## src/rtl/scmp_bus_responder_if.sv

```systemverilog
// SC/MP external core bus as seen by a target: address/data/strobes in, read data and wait request out.
// No storage of its own; the responder registers every output it drives.
// The core side honours hold_n; the responder never stalls the strobe inputs.
interface scmp_bus_responder_if;
    logic [11:0] addr;
    logic [7:0]  d_cpu;
    logic        ads_n;
    logic        rd_n;
    logic        wr_n;
    logic [7:0]  d_rsp;
    logic        drive_en;
    logic        hold_n;

    modport master (
        output addr, d_cpu, ads_n, rd_n, wr_n,
        input  d_rsp, drive_en, hold_n
    );

    modport slave (
        input  addr, d_cpu, ads_n, rd_n, wr_n,
        output d_rsp, drive_en, hold_n
    );
endinterface

```

## src/rtl/scmp_bus_responder.sv

```systemverilog
// SC/MP bus target: decodes a 2^WIN_LOG2 window and serves strobes from a synchronous memory port.
// Latency: read data 2+WAIT_CYCLES cycles after the rd sample, write pulse 1+WAIT_CYCLES after the wr sample.
// Backpressure: hold_n low while an access is in flight. SCMP_BUS_RSP_ROM_EN makes the window read-only.
module scmp_bus_responder #(
    parameter logic [11:0] BASE_ADDR   = 12'h000,
    parameter int          WIN_LOG2    = 10,
    parameter int          WAIT_CYCLES = 0
) (
    input  logic                clk,
    input  logic                rst_n,
    scmp_bus_responder_if.slave bus,
    output logic [WIN_LOG2-1:0] mem_addr,
    output logic [7:0]          mem_wdata,
    output logic                mem_we,
    output logic                mem_re,
    input  logic [7:0]          mem_rdata,
    output logic                err
);

    typedef enum logic [2:0] {IDLE, ADDR, WAIT, MEMRD, DONE} state_e;

    localparam logic [3:0] WAIT_LD = 4'(WAIT_CYCLES);
`ifdef SCMP_BUS_RSP_ROM_EN
    localparam logic WR_EN = 1'b0;
`else
    localparam logic WR_EN = 1'b1;
`endif

    state_e              state_q, state_d;
    logic                hit_q, hit_d;
    logic                rd_op_q, rd_op_d;
    logic [3:0]          cnt_q, cnt_d;
    logic [WIN_LOG2-1:0] mem_addr_q, mem_addr_d;
    logic [7:0]          mem_wdata_q, mem_wdata_d;
    logic                mem_we_q, mem_we_d;
    logic                mem_re_q, mem_re_d;
    logic [7:0]          d_rsp_q, d_rsp_d;
    logic                drive_en_q, drive_en_d;
    logic                hold_n_q, hold_n_d;
    logic                err_q, err_d;
    logic                addr_hit;

    assign addr_hit = ((bus.addr ^ BASE_ADDR) >> WIN_LOG2) == 12'h000;

    always_ff @(posedge clk or negedge rst_n) begin
        if (!rst_n) begin
            state_q     <= IDLE;
            hit_q       <= 1'b0;
            rd_op_q     <= 1'b0;
            cnt_q       <= 4'd0;
            mem_addr_q  <= '0;
            mem_wdata_q <= 8'h00;
            mem_we_q    <= 1'b0;
            mem_re_q    <= 1'b0;
            d_rsp_q     <= 8'h00;
            drive_en_q  <= 1'b0;
            hold_n_q    <= 1'b1;
            err_q       <= 1'b0;
        end else begin
            state_q     <= state_d;
            hit_q       <= hit_d;
            rd_op_q     <= rd_op_d;
            cnt_q       <= cnt_d;
            mem_addr_q  <= mem_addr_d;
            mem_wdata_q <= mem_wdata_d;
            mem_we_q    <= mem_we_d;
            mem_re_q    <= mem_re_d;
            d_rsp_q     <= d_rsp_d;
            drive_en_q  <= drive_en_d;
            hold_n_q    <= hold_n_d;
            err_q       <= err_d;
        end
    end

    always_comb begin
        state_d     = state_q;
        hit_d       = hit_q;
        rd_op_d     = rd_op_q;
        cnt_d       = cnt_q;
        mem_addr_d  = mem_addr_q;
        mem_wdata_d = mem_wdata_q;
        mem_we_d    = 1'b0;
        mem_re_d    = 1'b0;
        d_rsp_d     = d_rsp_q;
        drive_en_d  = drive_en_q;
        hold_n_d    = hold_n_q;
        err_d       = err_q;

        if (!bus.ads_n) begin
            // An address strobe in any state abandons whatever cycle was in flight.
            hit_d      = addr_hit;
            mem_addr_d = bus.addr[WIN_LOG2-1:0];
            drive_en_d = 1'b0;
            d_rsp_d    = 8'h00;
            hold_n_d   = 1'b1;
            state_d    = ADDR;
        end else begin
            case (state_q)
                IDLE: state_d = IDLE;
                ADDR: begin
                    if (!bus.rd_n && !bus.wr_n) begin
                        err_d   = 1'b1;
                        state_d = DONE;
                    end else if (!bus.rd_n || !bus.wr_n) begin
                        state_d = DONE;
                        if (hit_q) begin
                            rd_op_d  = !bus.rd_n;
                            hold_n_d = 1'b0;
                            cnt_d    = WAIT_LD;
                            if (bus.rd_n) begin
                                mem_wdata_d = bus.d_cpu;
                                if (!WR_EN) err_d = 1'b1;
                            end
                            if (WAIT_CYCLES != 0) begin
                                state_d = WAIT;
                            end else if (!bus.rd_n) begin
                                mem_re_d = 1'b1;
                                state_d  = MEMRD;
                            end else begin
                                mem_we_d = WR_EN;
                            end
                        end
                    end
                end
                WAIT: begin
                    cnt_d = cnt_q - 4'd1;
                    if (cnt_q == 4'd1) begin
                        if (rd_op_q) begin
                            mem_re_d = 1'b1;
                            state_d  = MEMRD;
                        end else begin
                            mem_we_d = WR_EN;
                            state_d  = DONE;
                        end
                    end
                end
                MEMRD: begin
                    // First MEMRD cycle carries the read pulse; data arrives in the next one.
                    if (!mem_re_q) begin
                        d_rsp_d    = mem_rdata;
                        drive_en_d = 1'b1;
                        hold_n_d   = 1'b1;
                        state_d    = DONE;
                    end
                end
                DONE: begin
                    hold_n_d = 1'b1;
                    if (bus.rd_n && bus.wr_n) begin
                        drive_en_d = 1'b0;
                        d_rsp_d    = 8'h00;
                        state_d    = IDLE;
                    end
                end
                default: state_d = IDLE;
            endcase
        end
    end

    assign mem_addr     = mem_addr_q;
    assign mem_wdata    = mem_wdata_q;
    assign mem_we       = mem_we_q;
    assign mem_re       = mem_re_q;
    assign err          = err_q;
    assign bus.d_rsp    = d_rsp_q;
    assign bus.drive_en = drive_en_q;
    assign bus.hold_n   = hold_n_q;

endmodule

```

## src/flat_wrapper.sv

```systemverilog
// flat-port wrapper written by rule: the top's interface ports become plain ports
module scmp_bus_responder_flat 
#(
    parameter logic [11:0] BASE_ADDR   = 12'h000,
    parameter int          WIN_LOG2    = 10,
    parameter int          WAIT_CYCLES = 0
)
  (clk, rst_n, mem_addr, mem_wdata, mem_we, mem_re, mem_rdata, err, bus_addr, bus_d_cpu, bus_ads_n, bus_rd_n, bus_wr_n, bus_d_rsp, bus_drive_en, bus_hold_n);
  scmp_bus_responder_if bus_i ();
  input  logic clk;
  input  logic rst_n;
  output logic [WIN_LOG2-1:0] mem_addr;
  output logic [7:0] mem_wdata;
  output logic mem_we;
  output logic mem_re;
  input  logic [7:0] mem_rdata;
  output logic err;
  input wire logic [$bits(bus_i.addr)-1:0] bus_addr;
  input wire logic [$bits(bus_i.d_cpu)-1:0] bus_d_cpu;
  input wire logic [$bits(bus_i.ads_n)-1:0] bus_ads_n;
  input wire logic [$bits(bus_i.rd_n)-1:0] bus_rd_n;
  input wire logic [$bits(bus_i.wr_n)-1:0] bus_wr_n;
  output wire logic [$bits(bus_i.d_rsp)-1:0] bus_d_rsp;
  output wire logic [$bits(bus_i.drive_en)-1:0] bus_drive_en;
  output wire logic [$bits(bus_i.hold_n)-1:0] bus_hold_n;
  assign bus_i.addr = bus_addr;
  assign bus_i.d_cpu = bus_d_cpu;
  assign bus_i.ads_n = bus_ads_n;
  assign bus_i.rd_n = bus_rd_n;
  assign bus_i.wr_n = bus_wr_n;
  assign bus_d_rsp = bus_i.d_rsp;
  assign bus_drive_en = bus_i.drive_en;
  assign bus_hold_n = bus_i.hold_n;
  scmp_bus_responder #(.BASE_ADDR(BASE_ADDR), .WIN_LOG2(WIN_LOG2), .WAIT_CYCLES(WAIT_CYCLES)) u_core (.clk(clk), .rst_n(rst_n), .bus(bus_i), .mem_addr(mem_addr), .mem_wdata(mem_wdata), .mem_we(mem_we), .mem_re(mem_re), .mem_rdata(mem_rdata), .err(err));
endmodule
```

## config.mk

```make
export PLATFORM = asap7
export DESIGN_NAME = scmp_bus_responder_flat
export DESIGN_NICKNAME = d
export VERILOG_FILES = /design/src/rtl/scmp_bus_responder_if.sv /design/src/rtl/scmp_bus_responder.sv /design/src/flat_wrapper.sv
export SDC_FILE = /design/constraint.sdc
export NUM_CORES = 1
export LEC_CHECK = 0
export BUFFER_PORTS_ARGS = -buffer_cell BUFx2_ASAP7_75t_R
export CAP_MARGIN = 25
export CORE_MARGIN = 2.5
export CORE_UTILIZATION = 25
export CORNER = TC
export DETAILED_ROUTE_END_ITERATION = 7
export GPL_ROUTABILITY_DRIVEN = 1
export PLACE_DENSITY_LB_ADDON = 0.12
export SETUP_SLACK_MARGIN = 40.0
export SLEW_MARGIN = 20
export SYNTH_ARGS = -nofsm -noshare
export SYNTH_HDL_FRONTEND = slang
export SYNTH_SLANG_ARGS = --single-unit
```

## constraint.sdc

```tcl
# times in ps, capacitances in fF
create_clock -name clk -period 520 [get_ports clk]
set_clock_uncertainty 15 [all_clocks]
set_input_delay 52 -clock clk [delete_from_list [all_inputs] [get_ports clk]]
set_output_delay 52 -clock clk [all_outputs]
set_load 5 [all_outputs]
```

## Word level (Yosys, flattened, before mapping)

Index checks and enable logic that the tools add are counted.

- Output and inout port bits: 31
- Register bits: 40

- Muxes and demuxes: 43
- Add/subtract/negate cells: 1
- Reduce and logical (&&, ||, !) cells: 14
- Bitwise logic cells: 1
- Eq/ne operators: 17

Operator list:

| operator | number |
|---|---|
| $mux W3 | 9 |
| $mux W8 | 3 |
| $mux W1 | 21 |
| $pmux W8 S2 | 1 |
| $reduce_and A5 Y1 | 3 |
| $logic_not A12 Y1 | 1 |
| $mux W4 | 3 |
| $ne A3 B2 Y1 const B | 4 |
| $pmux W3 S4 | 1 |
| $pmux W4 S2 | 1 |
| $eq A3 B2 Y1 const B | 2 |
| $ne A3 B3 Y1 const B | 2 |
| $pmux W1 S2 | 3 |
| $reduce_and A3 Y1 | 2 |
| $reduce_and A6 Y1 | 1 |
| $eq A4 B1 Y1 const B | 1 |
| $ne A2 B1 Y1 const B | 2 |
| $ne A4 B1 Y1 const B | 1 |
| $ne A4 B2 Y1 const B | 1 |
| $reduce_and A4 Y1 | 1 |
| $sub A4 B1 Y4 const B | 1 |
| $eq A3 B1 Y1 const B | 1 |
| $eq A3 B3 Y1 const B | 1 |
| $ne A3 B1 Y1 const B | 1 |
| other kinds (7) | 9 |

## Longest topological paths before layout

Gate-level depths: netlist of run 1.

- Word-level depth: 6
- Mapped depth: 7
- Gate-level depth less buffers: 5

## Worst setup path before layout of run 1

Ideal clock, no wire load.

- Kind: reg-to-reg
- Start point: register u_core.state_q[1]
- End point: register u_core.d_rsp_q[6] (netlist: u_core.bus.d_rsp[6])
- Slack: 234.1 ps
- Library setup time: 18.5 ps
- Path buffers: 1
- Data required time: 486.5 ps
- Cell stages (with the launch flop): 7
- Data arrival time: 252.4 ps
- Clock period less this slack: 285.9 ps
- Path through: DFFASRHQNx1 > INVx2 > AND5x2 > AO211x2 > BUFx12f > AO21x2 > AND2x4

- Cells in the longest elaborated chain, start to end: 3

Ends and longest elaborated chain:

| what | RTL line | text |
|---|---|---|
| start, declared | scmp_bus_responder.sv:29 | `state_e state_q, state_d;` |
| start signal, assigned | scmp_bus_responder.sv:60 | `state_q <= state_d;` |
| $eq A3 B2 Y1 or $eq A3 B3 Y1 (tied branches) | scmp_bus_responder.sv:98 | `case (state_q)` |
| $ne A3 B1 Y1 (no source line), or another cell as far along | -- |  |
| $reduce_and A3 Y1 (no source line) or $mux W8 (tied branches) | -- |  |
| end signal, assigned | scmp_bus_responder.sv:68 | `d_rsp_q <= d_rsp_d;` |
| end, declared | scmp_bus_responder.sv:37 | `logic [7:0] d_rsp_q, d_rsp_d;` |

Several ways; a longest one is shown, not always the timed one.
A chain may end at the register's enable or synchronous reset.

## Worst setup path after layout of run 1

- Start point: register u_core.state_q[0]
- End point: register u_core.d_rsp_q[6] (netlist: u_core.bus.d_rsp[6])

The elaborated chain is that of the path after synthesis.

==> impl_metrics.py, run 1 <==
metrics = {
    "die": {
        "start_util_pct": 25.9,
        "ios": 64,
        "die_h_um": 16.1,
        "core_um2": 120,
        "die_area_um2": 260,
        "rows": 40,
        "die_w_um": 16.1,
    },
    "logic_synthesis": {
        "ys_seq_area_share_pct": 49.0,
        "synthFlopType": "DFFASRHQNx1",
        "post-synth-top-count-cell": "DFFASRHQNx1",
        "synth_area_leaders": "DFFASRHQNx1 49%, AO21x1 9.3%, AND2x2 7.1%, INVx1 5.4%, NAND2x1 4.0%",
        "yosysTopAreaCell": "DFFASRHQNx1",
        "synth_area_um2": 31.0,
        "synth_top_area_share_pct": 49.0,
        "yosysUniqueCellTypes": 32,
        "syn_inst": 217,
        "synth_commonest_cells": "40 x DFFASRHQNx1, 38 x INVx1, 33 x AO21x1",
        "syn_avg_cell_area_um2": 0.143,
        "yosysWarnings": 1,
        "synth-seq-cells": 40,
        "async_flop_share_pct": 100,
    },
    "finish": {
        "drive_gt1_share_pct": 40.7,
        "diodes": 0,
        "nets": 369,
        "area_delta_synth_final_pct": 30.7,
        "nFillCells": 624,
    },
    "detailed_routing": {
        "drtPass1Iterations": 3,
        "wl_um": 726,
        "ant_nets": 0,
        "wire_per_inst_um": 1.74,
        "drcViolationCount": 0,
        "viasPerCell": 5.24,
        "first_iter_violations": 35,
        "vias": 2183,
    },
    "setup_path": {
        "cp-end-kind": "flop",
        "crit_type": "reg -> reg",
        "cp.arrival_ps": 347,
        "worstPathRequired_ps": 547,
        "max_stage_delay_ps": 104,
        "start_kind": "flop",
        "crit_chain": "NAND2x1 -> OA21x2 -> AO211x2 -> AO21x2 -> AND2x4",
        "r2r_setup_slack_ps": 200,
        "cpMaxStageDelayCell": "DFFASRHQNx1",
        "crit_path_max_fanout": 17,
    },
    "clock_network": {
        "htree_levels": 2,
        "cts_resized": 0,
        "cts_tree": "done",
        "clk_latency_ps": 57,
        "cts_max_path_buffers": 2,
        "cts_made_buffers": 5,
        "clock-sinks": 40,
        "cts_setup_buffers": 0,
        "cts_root_buf": "BUFx4",
        "path_clk_slew_ps": 25,
    },
    "status": {
        "status": "completed",
    },
    "timing": {
        "max_slew_margin_pct": 41.3,
        "tightest_slew_ps": 188,
        "slew_viol_final": 0,
        "finalHoldViolations": 0,
        "max_clock_freq_ghz": 3.12,
        "setup-violations-final": 0,
        "hold_slack_ps": 7.89,
        "setup-tns-final_ps": 0,
        "period_needed_ps": 320,
        "grt_setup_unrepaired": "no",
        "fin_crit_sh_pct": 61.6,
    },
    "global_routing": {
        "grt_max_degree": 41,
        "grt_pass1_wl_um": 1160,
        "grt_pass1_vias": 2176,
        "track_usage_pct": 3.42,
        "gr-total-overflow": 0,
    },
    "placed_design": {
        "dp_hpwl_um": 561,
        "place_congestion": 0.509,
        "port_buffers": 63,
    },
    "run": {
        "maxCapViolations": 0,
    },
    "min_path": {
        "hp-class": "in -> async",
    },
    "power_and_ir_drop": {
        "power.density_nw_per_um2": 6780,
        "p_leak_uw": 0.0266,
        "ir_worst_vdd_v": 0.00235,
    },
}
-- power breakdown --
| group | internal, µW | switching [µW] | total [µW] |
|---|---|---|---|
| clock | 28.1 | 30.7 | 58.9 |
| combinational | 42.8 | 55.7 | 98.5 |
| sequential | 100 | 16.7 | 117 |
-- worst paths after layout --
kind | start | to | cells past startpoint
setup / recovery | u_core.state_q[0] | u_core.bus.d_rsp[6] | 5
hold / removal | rst_n | u_core.bus.d_rsp[6] | 1
min in group clk | bus_d_cpu[1] | u_core.mem_wdata[1] | 4
max in group asynchronous | rst_n | u_core.bus.hold_n | 1
setup reg to reg | u_core.state_q[0] | u_core.bus.d_rsp[6] | 5
hold reg to reg | u_core.err | u_core.err | 1
-- through the flow --
stage	area, µm²	std cells	power [µW]	setup WS (ps)	util, %
2_1_floorplan	32.7	256	194	234	-
3_3_place_gp	38.2	390	217	205	32.0
3_5_place_dp	38.2	390	217	201	32.0
4_1_cts	40.5	417	279	200	33.8
5_1_grt	40.5	417	287	192	33.8
6_report	40.5	417	274	200	33.8
-- layout make-up --
cell class / instances / area [µm²] / area share (%)
Sequential cell: 40 / 15.2 / 37.5
Timing Repair Buffer: 82 / 5.98 / 14.8
Inverter: 41 / 1.88 / 4.65
Tie cell: 40 / 1.75 / 4.32
Tap cell: 80 / 2.33 / 5.77
Clock buffer: 7 / 0.787 / 1.95
Clock inverter: 1 / 0.0729 / 0.180
Multi-Input combinational cell: 126 / 12.5 / 30.9
-- logic make-up (layout without fill, tap and decap cells) --
kind of cell,after synthesis,after routing,synth area share [%]
flops,40,40,49.0
buf+inv,50,131,10.5
compound gates,52,52,16.8
other cells,1,40,0.141
xor+xnor,1,1,0.518
simple gates,73,73,23.1
-- layout by cell type (no fill, tap or decap) --
| master | Yosys | layout |
|---|---|---|
| AND2x2 | 25 | 25 |
| AND2x4 | 2 | 2 |
| AND3x1 | 3 | 3 |
| AND4x1 | 6 | 6 |
| AND5x1 | 2 | 2 |
| AND5x2 | 2 | 2 |
| AO211x2 | 1 | 1 |
| AO21x1 | 33 | 33 |
| AO21x2 | 1 | 1 |
| AOI21x1 | 3 | 3 |
| AOI22x1 | 1 | 1 |
| BUFx10 | 0 | 1 |
| BUFx2 | 2 | 83 |
| BUFx4 | 0 | 5 |
| DFFASRHQNx1 | 40 | 40 |
| INVx1 | 38 | 38 |
| INVx2 | 2 | 2 |
| INVx3 | 0 | 1 |
| INVx5 | 1 | 1 |
| NAND2x1 | 14 | 14 |
| NAND2x2 | 1 | 1 |
| NOR2x1 | 11 | 11 |
| OA211x2 | 1 | 1 |
| OA21x2 | 7 | 7 |
| OA22x2 | 1 | 1 |
| OAI21x1 | 3 | 3 |
| OAI22x1 | 1 | 1 |
| OR2x2 | 2 | 2 |
| OR3x1 | 3 | 3 |
| OR4x1 | 2 | 2 |
| TIEHIx1 | 1 | 40 |
| XNOR2x2 | 1 | 1 |
-- critical path: cells and delay by family (launching register included) --
family / cells / cell delay (ps)
AND/OR/NAND/NOR: 2 / 43
flip-flops: 1 / 104
AO/OA/AOI/OAI: 3 / 138
-- timing repair --
item,in CTS,in global routing
endpoints found under the setup margin,0,0
hold buffers,19,0
endpoints found under the hold margin,18,0
-- state kept, by name, indices dropped and copies added, names as in the netlist, 3 cells and up --
signal	count
u_core.bus.d_rsp	8
u_core.mem_addr	10
u_core.cnt_q	4
u_core.state_q	3
u_core.mem_wdata	8
-- metal layers --
layer / wire (µm) / global-route usage (%) / share of wire [%] / up-vias
M7: 0 / 0 / 0 / -
M6: 0 / 0 / 0 / 0
M5: 51 / 1.55 / 7.0 / 0
M4: 59 / 1.64 / 8.1 / 37
M3: 309 / 6.03 / 43 / 102
M2: 306 / 7.64 / 42 / 1156
M1: - / - / - / 888
Note: power is estimated with default switching activity, not from simulation.
==> inputs of run 2 (changes only) <==
- ABC_AREA: not set -> 1
- clock period: 520 -> 260 ps (I/O delays scaled with it)
==> impl_metrics.py, run 2 <==
metrics = {
    "setup_path": {
        "worstPathRequired_ps": 285,
        "cp.arrival_ps": 280,
        "start_kind": "flop",
        "crit_type": "reg -> reg",
        "cp-end-kind": "flop",
        "crit_chain": "BUFx6f -> NOR2x2 -> NAND2x2 -> NOR2x2 -> BUFx6f -> AND3x1 -> AO21x1",
        "r2r_setup_slack_ps": 5,
        "max_stage_delay_ps": 63,
        "cpMaxStageDelayCell": "DFFASRHQNx1",
        "crit_path_max_fanout": 5,
    },
    "finish": {
        "diodes": 0,
        "nets": 459,
        "largest_reg_flops": 10,
        "layout_common_cells": "128 x BUFx2, 43 x INVx1, 40 x DFFASRHQNx1, 40 x TIEHIx1, 30 x OAI21x1",
        "final_common_cell": "BUFx2",
        "drive_gt1_share_pct": 44.7,
        "area_delta_synth_final_pct": 50.0,
    },
    "logic_synthesis": {
        "ys_seq_area_share_pct": 46.1,
        "post-synth-top-count-cell": "INVx1",
        "synthFlopType": "DFFASRHQNx1",
        "synth_area_um2": 32.9,
        "synth_area_leaders": "DFFASRHQNx1 46%, OAI21x1 11%, NAND2x1 6.7%, INVx1 6.0%, AO21x1 5.6%",
        "syn_avg_cell_area_um2": 0.139,
        "yosysTopAreaCell": "DFFASRHQNx1",
        "synth_commonest_cells": "45 x INVx1, 40 x DFFASRHQNx1, 30 x OAI21x1",
        "yosysWarnings": 1,
        "yosysUniqueCellTypes": 26,
        "synth_top_area_share_pct": 46.1,
        "syn_inst": 236,
        "async_flop_share_pct": 100,
        "synth-seq-cells": 40,
    },
    "global_routing": {
        "grt_pass1_wl_um": 1260,
        "gr-total-overflow": 0,
        "grt_max_degree": 24,
        "grt_pass1_vias": 2510,
        "track_usage_pct": 3.69,
    },
    "detailed_routing": {
        "routed-wl-m4_um": 90,
        "wire_per_inst_um": 1.55,
        "drcViolationCount": 0,
        "drt-m2-wl_um": 305,
        "dr_wl_m3_um": 348,
        "wl_um": 788,
        "ant_nets": 0,
        "viasPerCell": 5.00,
        "vias": 2547,
        "first_iter_violations": 34,
        "drtPass1Iterations": 2,
    },
    "placed_design": {
        "port_buffers": 63,
        "dp_hpwl_um": 608,
        "dp_slack_ps": -2.53,
        "place_congestion": 0.522,
    },
    "run": {
        "maxCapViolations": 0,
    },
    "timing": {
        "setup-violations-final": 0,
        "setup-tns-final_ps": 0,
        "hold_slack_ps": 3.33,
        "tightest_slew_ps": 85.5,
        "grt_setup_unrepaired": "yes",
        "max_clock_freq_ghz": 3.92,
        "setup_slack_ps": 5.08,
        "finalHoldViolations": 0,
        "max_slew_margin_pct": 73.3,
        "fin_crit_sh_pct": 98.0,
        "slew_viol_final": 0,
        "period_needed_ps": 255,
    },
    "power_and_ir_drop": {
        "power.density_nw_per_um2": 9730,
        "p_leak_uw": 0.0365,
        "ir_worst_vdd_v": 0.00257,
    },
    "die": {
        "ios": 64,
        "core_um2": 126,
        "die_w_um": 16.5,
        "die_h_um": 16.5,
        "rows": 41,
        "die_area_um2": 271,
        "start_util_pct": 26.1,
    },
    "clock_network": {
        "cts_tree": "done",
        "cts_made_buffers": 5,
        "cts_root_buf": "BUFx4",
        "htree_levels": 2,
        "clock-sinks": 40,
        "cts_max_path_buffers": 2,
        "clk_latency_ps": 57,
        "path_clk_slew_ps": 25,
    },
    "status": {
        "status": "completed",
    },
    "min_path": {
        "hp-class": "in -> reg",
    },
}
[run 2: cell count changes after synthesis, moves of 8 or more]
cell and change:
NOR2x2 +8, OAI21x1 +27, AO21x1 -12, AND2x2 -22, NAND2x1 +11
[run 2: final timing paths]
check | start | to | cells past startpoint
worst max-delay path | u_core.state_q[0] | u_core.mem_wdata[3] | 7
worst min-delay path | bus_addr[8] | u_core.mem_addr[8] | 4
worst max register to register | u_core.state_q[0] | u_core.mem_wdata[3] | 7
worst min register to register | u_core.err | u_core.err | 1
max in group asynchronous | rst_n | u_core.bus.hold_n | 5
min in group asynchronous | rst_n | u_core.mem_wdata[0] | 5
[run 2: timing repair]
| action | CTS | global route |
|---|---|---|
| hold endpoints to repair | 46 | 3 |
| pin swaps | 7 | 9 |
| hold buffers | 62 | 3 |
| setup buffers | 7 | 1 |
| setup endpoints to repair | 30 | 30 |
| cloned | 1 | 0 |
| gates resized for setup | 9 | 4 |
[run 2: area by class of cell]
| cell class | instances | area [µm²] |
|---|---|---|
| repair buffers | 150 | 11.7 |
| inverters | 52 | 2.52 |
| clock inverters | 1 | 0.0729 |
| fillers | 662 | 76.8 |
| flip-flops and latches | 40 | 15.2 |
| tie cells | 40 | 1.75 |
| clock buffers | 7 | 0.787 |
| multi-input cells | 137 | 14.9 |
| well taps | 82 | 2.39 |
[run 2: metrics by stage]
| stage | total power [µW] | std cells | util [%] | instance area (µm²) |
|---|---|---|---|---|
| floorplan | 293 | 275 | - | 34.6 |
| global placement | 343 | 427 | 33.5 | 42.3 |
| detailed placement | 343 | 427 | 33.5 | 42.3 |
| CTS | 485 | 505 | 38.7 | 48.8 |
| global route | 502 | 509 | 39.1 | 49.3 |
| finish | 480 | 509 | 39.1 | 49.3 |
[run 2: critical path, delay by kind of cell (launching register included)]
kind,cells,cell delay [ps]
compound gates,1,19
buf+inv,2,54
flops,1,63
simple gates,4,85
[run 2: power breakdown]
group | internal, µW | switching (µW) | leakage, µW
sequential | 162 | 10.1 | 0.00649
clock | 56.2 | 61.1 | 0.00105
combinational | 76.1 | 114 | 0.0290
[run 2: logic make-up after synthesis]
logic type             after synthesis  synth area share [%]
AO/OA/AOI/OAI                       56                  18.0
XOR/XNOR                             2                 0.976
buffers and inverters               58                  9.71
flip-flops                          40                  46.1
other                                1                 0.133
AND/OR/NAND/NOR                     79                  25.0
[run 2: routing by layer]
layer	global-route usage [%]	part of all wire [%]	up-vias
M7	0	0	-
M6	0	0	0
M5	1.45	5.5	0
M4	2.38	11	34
M3	6.75	44	102
M2	7.60	39	1345
M1	-	-	1066
==> inputs of run 3 (changes only) <==
- PLACE_DENSITY_LB_ADDON: 0.12 -> not set
- clock period: 260 -> 233 ps (I/O delays scaled with it)
==> impl_metrics.py, run 3 (synthesis results as in run 2) <==
metrics = {
    "setup_path": {
        "r2r_setup_slack_ps": -17,
        "worstSetupEndpoint": "u_core.bus.d_rsp[5]",
        "reg2reg_depth": 8,
        "r2r_start": "u_core.state_q[2]",
        "crit_chain": "INVx3 -> BUFx6f -> NAND3x2 -> NAND2x1 -> INVx1 -> BUFx6f -> NAND2x1 -> OAI21x1",
        "cp-end-kind": "flop",
        "cp.arrival_ps": 273,
        "crit_type": "reg -> reg",
        "max_stage_delay_ps": 69,
        "crit_path_max_fanout": 8,
        "critPathLaunch": "u_core.state_q[2]",
        "start_kind": "flop",
        "worstPathRequired_ps": 257,
        "r2r_end": "u_core.bus.d_rsp[5]",
        "cpMaxStageDelayCell": "DFFASRHQNx1",
    },
    "finish": {
        "area_delta_synth_final_pct": 67.9,
        "fin_util_pct": 43.8,
        "final_common_cell": "BUFx2",
        "layout.cells.non_filler": 557,
        "layout_common_cells": "95 x BUFx2, 84 x BUFx3, 40 x DFFASRHQNx1, 40 x TIEHIx1, 38 x INVx1",
        "nFillCells": 633,
        "drive_gt1_share_pct": 52.4,
        "largest_reg_flops": 10,
        "diodes": 0,
        "nets": 508,
    },
    "timing": {
        "grt_setup_unrepaired": "yes",
        "finalHoldViolations": 0,
        "slew_viol_final": 0,
        "setup_slack_ps": -16.5,
        "hold_slack_ps": 1.05,
        "max_slew_margin_pct": 83.6,
        "max_clock_freq_ghz": 4.01,
        "setup-violations-final": 27,
        "fin_crit_sh_pct": 107,
        "period_needed_ps": 250,
        "tightest_slew_ps": 52.5,
    },
    "power_and_ir_drop": {
        "p_leak_uw": 0.0476,
        "p_int_uw": 372,
        "pwr-share-clk_pct": 21.3,
        "pwr-share-seq_pct": 32.7,
        "power_switching_uw": 216,
        "total_power_uw": 588,
        "power.density_nw_per_um2": 10600,
        "ir_worst_vdd_v": 0.00293,
        "comb_power_share_pct": 46.0,
        "netSwitchingFraction_pct": 36.7,
    },
    "detailed_routing": {
        "dr_wl_m3_um": 428,
        "routed-wl-m4_um": 94,
        "first_iter_violations": 50,
        "drcViolationCount": 0,
        "viasPerCell": 5.12,
        "vias": 2851,
        "wire_per_inst_um": 1.54,
        "drt-m2-wl_um": 293,
        "ant_nets": 0,
        "drtPass1Iterations": 4,
        "wl_um": 857,
    },
    "placed_design": {
        "place_congestion": 0.521,
        "numPlacedInstances": 443,
        "dp_hpwl_um": 619,
        "port_buffers": 63,
    },
    "global_routing": {
        "grt_pass1_vias": 2759,
        "grt_pass1_wl_um": 1370,
        "grt_max_degree": 18,
        "gr-total-overflow": 0,
        "track_usage_pct": 3.96,
    },
    "clock_network": {
        "cts_root_buf": "BUFx4",
        "htree_levels": 2,
        "clk_latency_ps": 56,
        "clock-sinks": 40,
        "cts_tree": "done",
        "path_clk_slew_ps": 23,
        "cts_max_path_buffers": 2,
        "cts_made_buffers": 5,
    },
    "die": {
        "die_area_um2": 271,
        "rows": 41,
        "ios": 64,
        "core_um2": 126,
        "die_w_um": 16.5,
        "start_util_pct": 26.1,
        "die_h_um": 16.5,
    },
    "min_path": {
        "hp-class": "in -> async",
    },
    "run": {
        "maxCapViolations": 0,
    },
    "status": {
        "status": "finished with violations",
        "violations": "setup timing",
    },
}
run 3: cell count changes in the layout (fill, tap and decap cells not counted), sizes merged:
| cell | delta |
|---|---|
| BUF | +48 |
run 3: what timing repair did:
item                                    4_1_cts  5_1_grt
gates cloned                                  1        1
endpoints found under the setup margin       60       60
hold buffers                                 62        0
setup buffers                                25       18
hold endpoints to repair                     70        0
pin swaps                                    13       11
gates resized for setup                      56       14
run 3: how the worst min path moves through the flow:
stage | to | slack [ps] | cells after the start
2_1_floorplan | u_core.bus.hold_n | -18 | 0
3_3_place_gp | u_core.cnt_q[1] | 12 | 1
3_5_place_dp | u_core.cnt_q[1] | 14 | 1
4_1_cts | u_core.hit_q | 0.4 | 5
5_1_grt | u_core.mem_addr[7] | 0.9 | 4
6_report | u_core.state_q[2] | 1 | 4
run 3: cell type report:
type	instances	area, µm²	share of cell area [%]
Timing Repair Buffer	198	17.1	31.0
Multi-Input combinational cell	137	15.3	27.7
Sequential cell	40	15.2	27.5
Inverter	52	2.64	4.78
Tap cell	82	2.39	4.33
Tie cell	40	1.75	3.17
Clock buffer	7	0.787	1.43
Timing Repair inverter	1	0.0729	0.132
run 3: per-stage QoR:
stage / setup WS, ps / TNS, ps / cell area [µm²]
4_1_cts: -14.4 / -285 / 53.0
6_report: -16.5 / -301 / 55.2
5_1_grt: -23.2 / -499 / 55.2
2_1_floorplan: -26.1 / -488 / 34.6
3_5_place_dp: -23.0 / -430 / 43.8
3_3_place_gp: -20.1 / -376 / 43.8
run 3: metal layers:
layer	vias up	track usage, %	share of wire (%)
M1	1162	-	-
M2	1530	7.42	34
M3	120	8.06	50
M4	39	2.45	11
M5	0	1.45	4.7
M6	0	0	0
M7	-	0	0
run 3: power by group through the flow:
stage	clock, µW	sequential, µW	combinational [µW]
6_report	125	192	270
3_5_place_dp	0	197	195
5_1_grt	134	193	283
3_3_place_gp	0	196	193
2_1_floorplan	0	196	130
4_1_cts	128	192	256
run 3: worst max-delay path, delay by kind of cell, from the launching register on:
family	cells	cell delay, ps
buffers and inverters	4	78
flip-flops	1	69
AO/OA/AOI/OAI	1	14
AND/OR/NAND/NOR	3	52
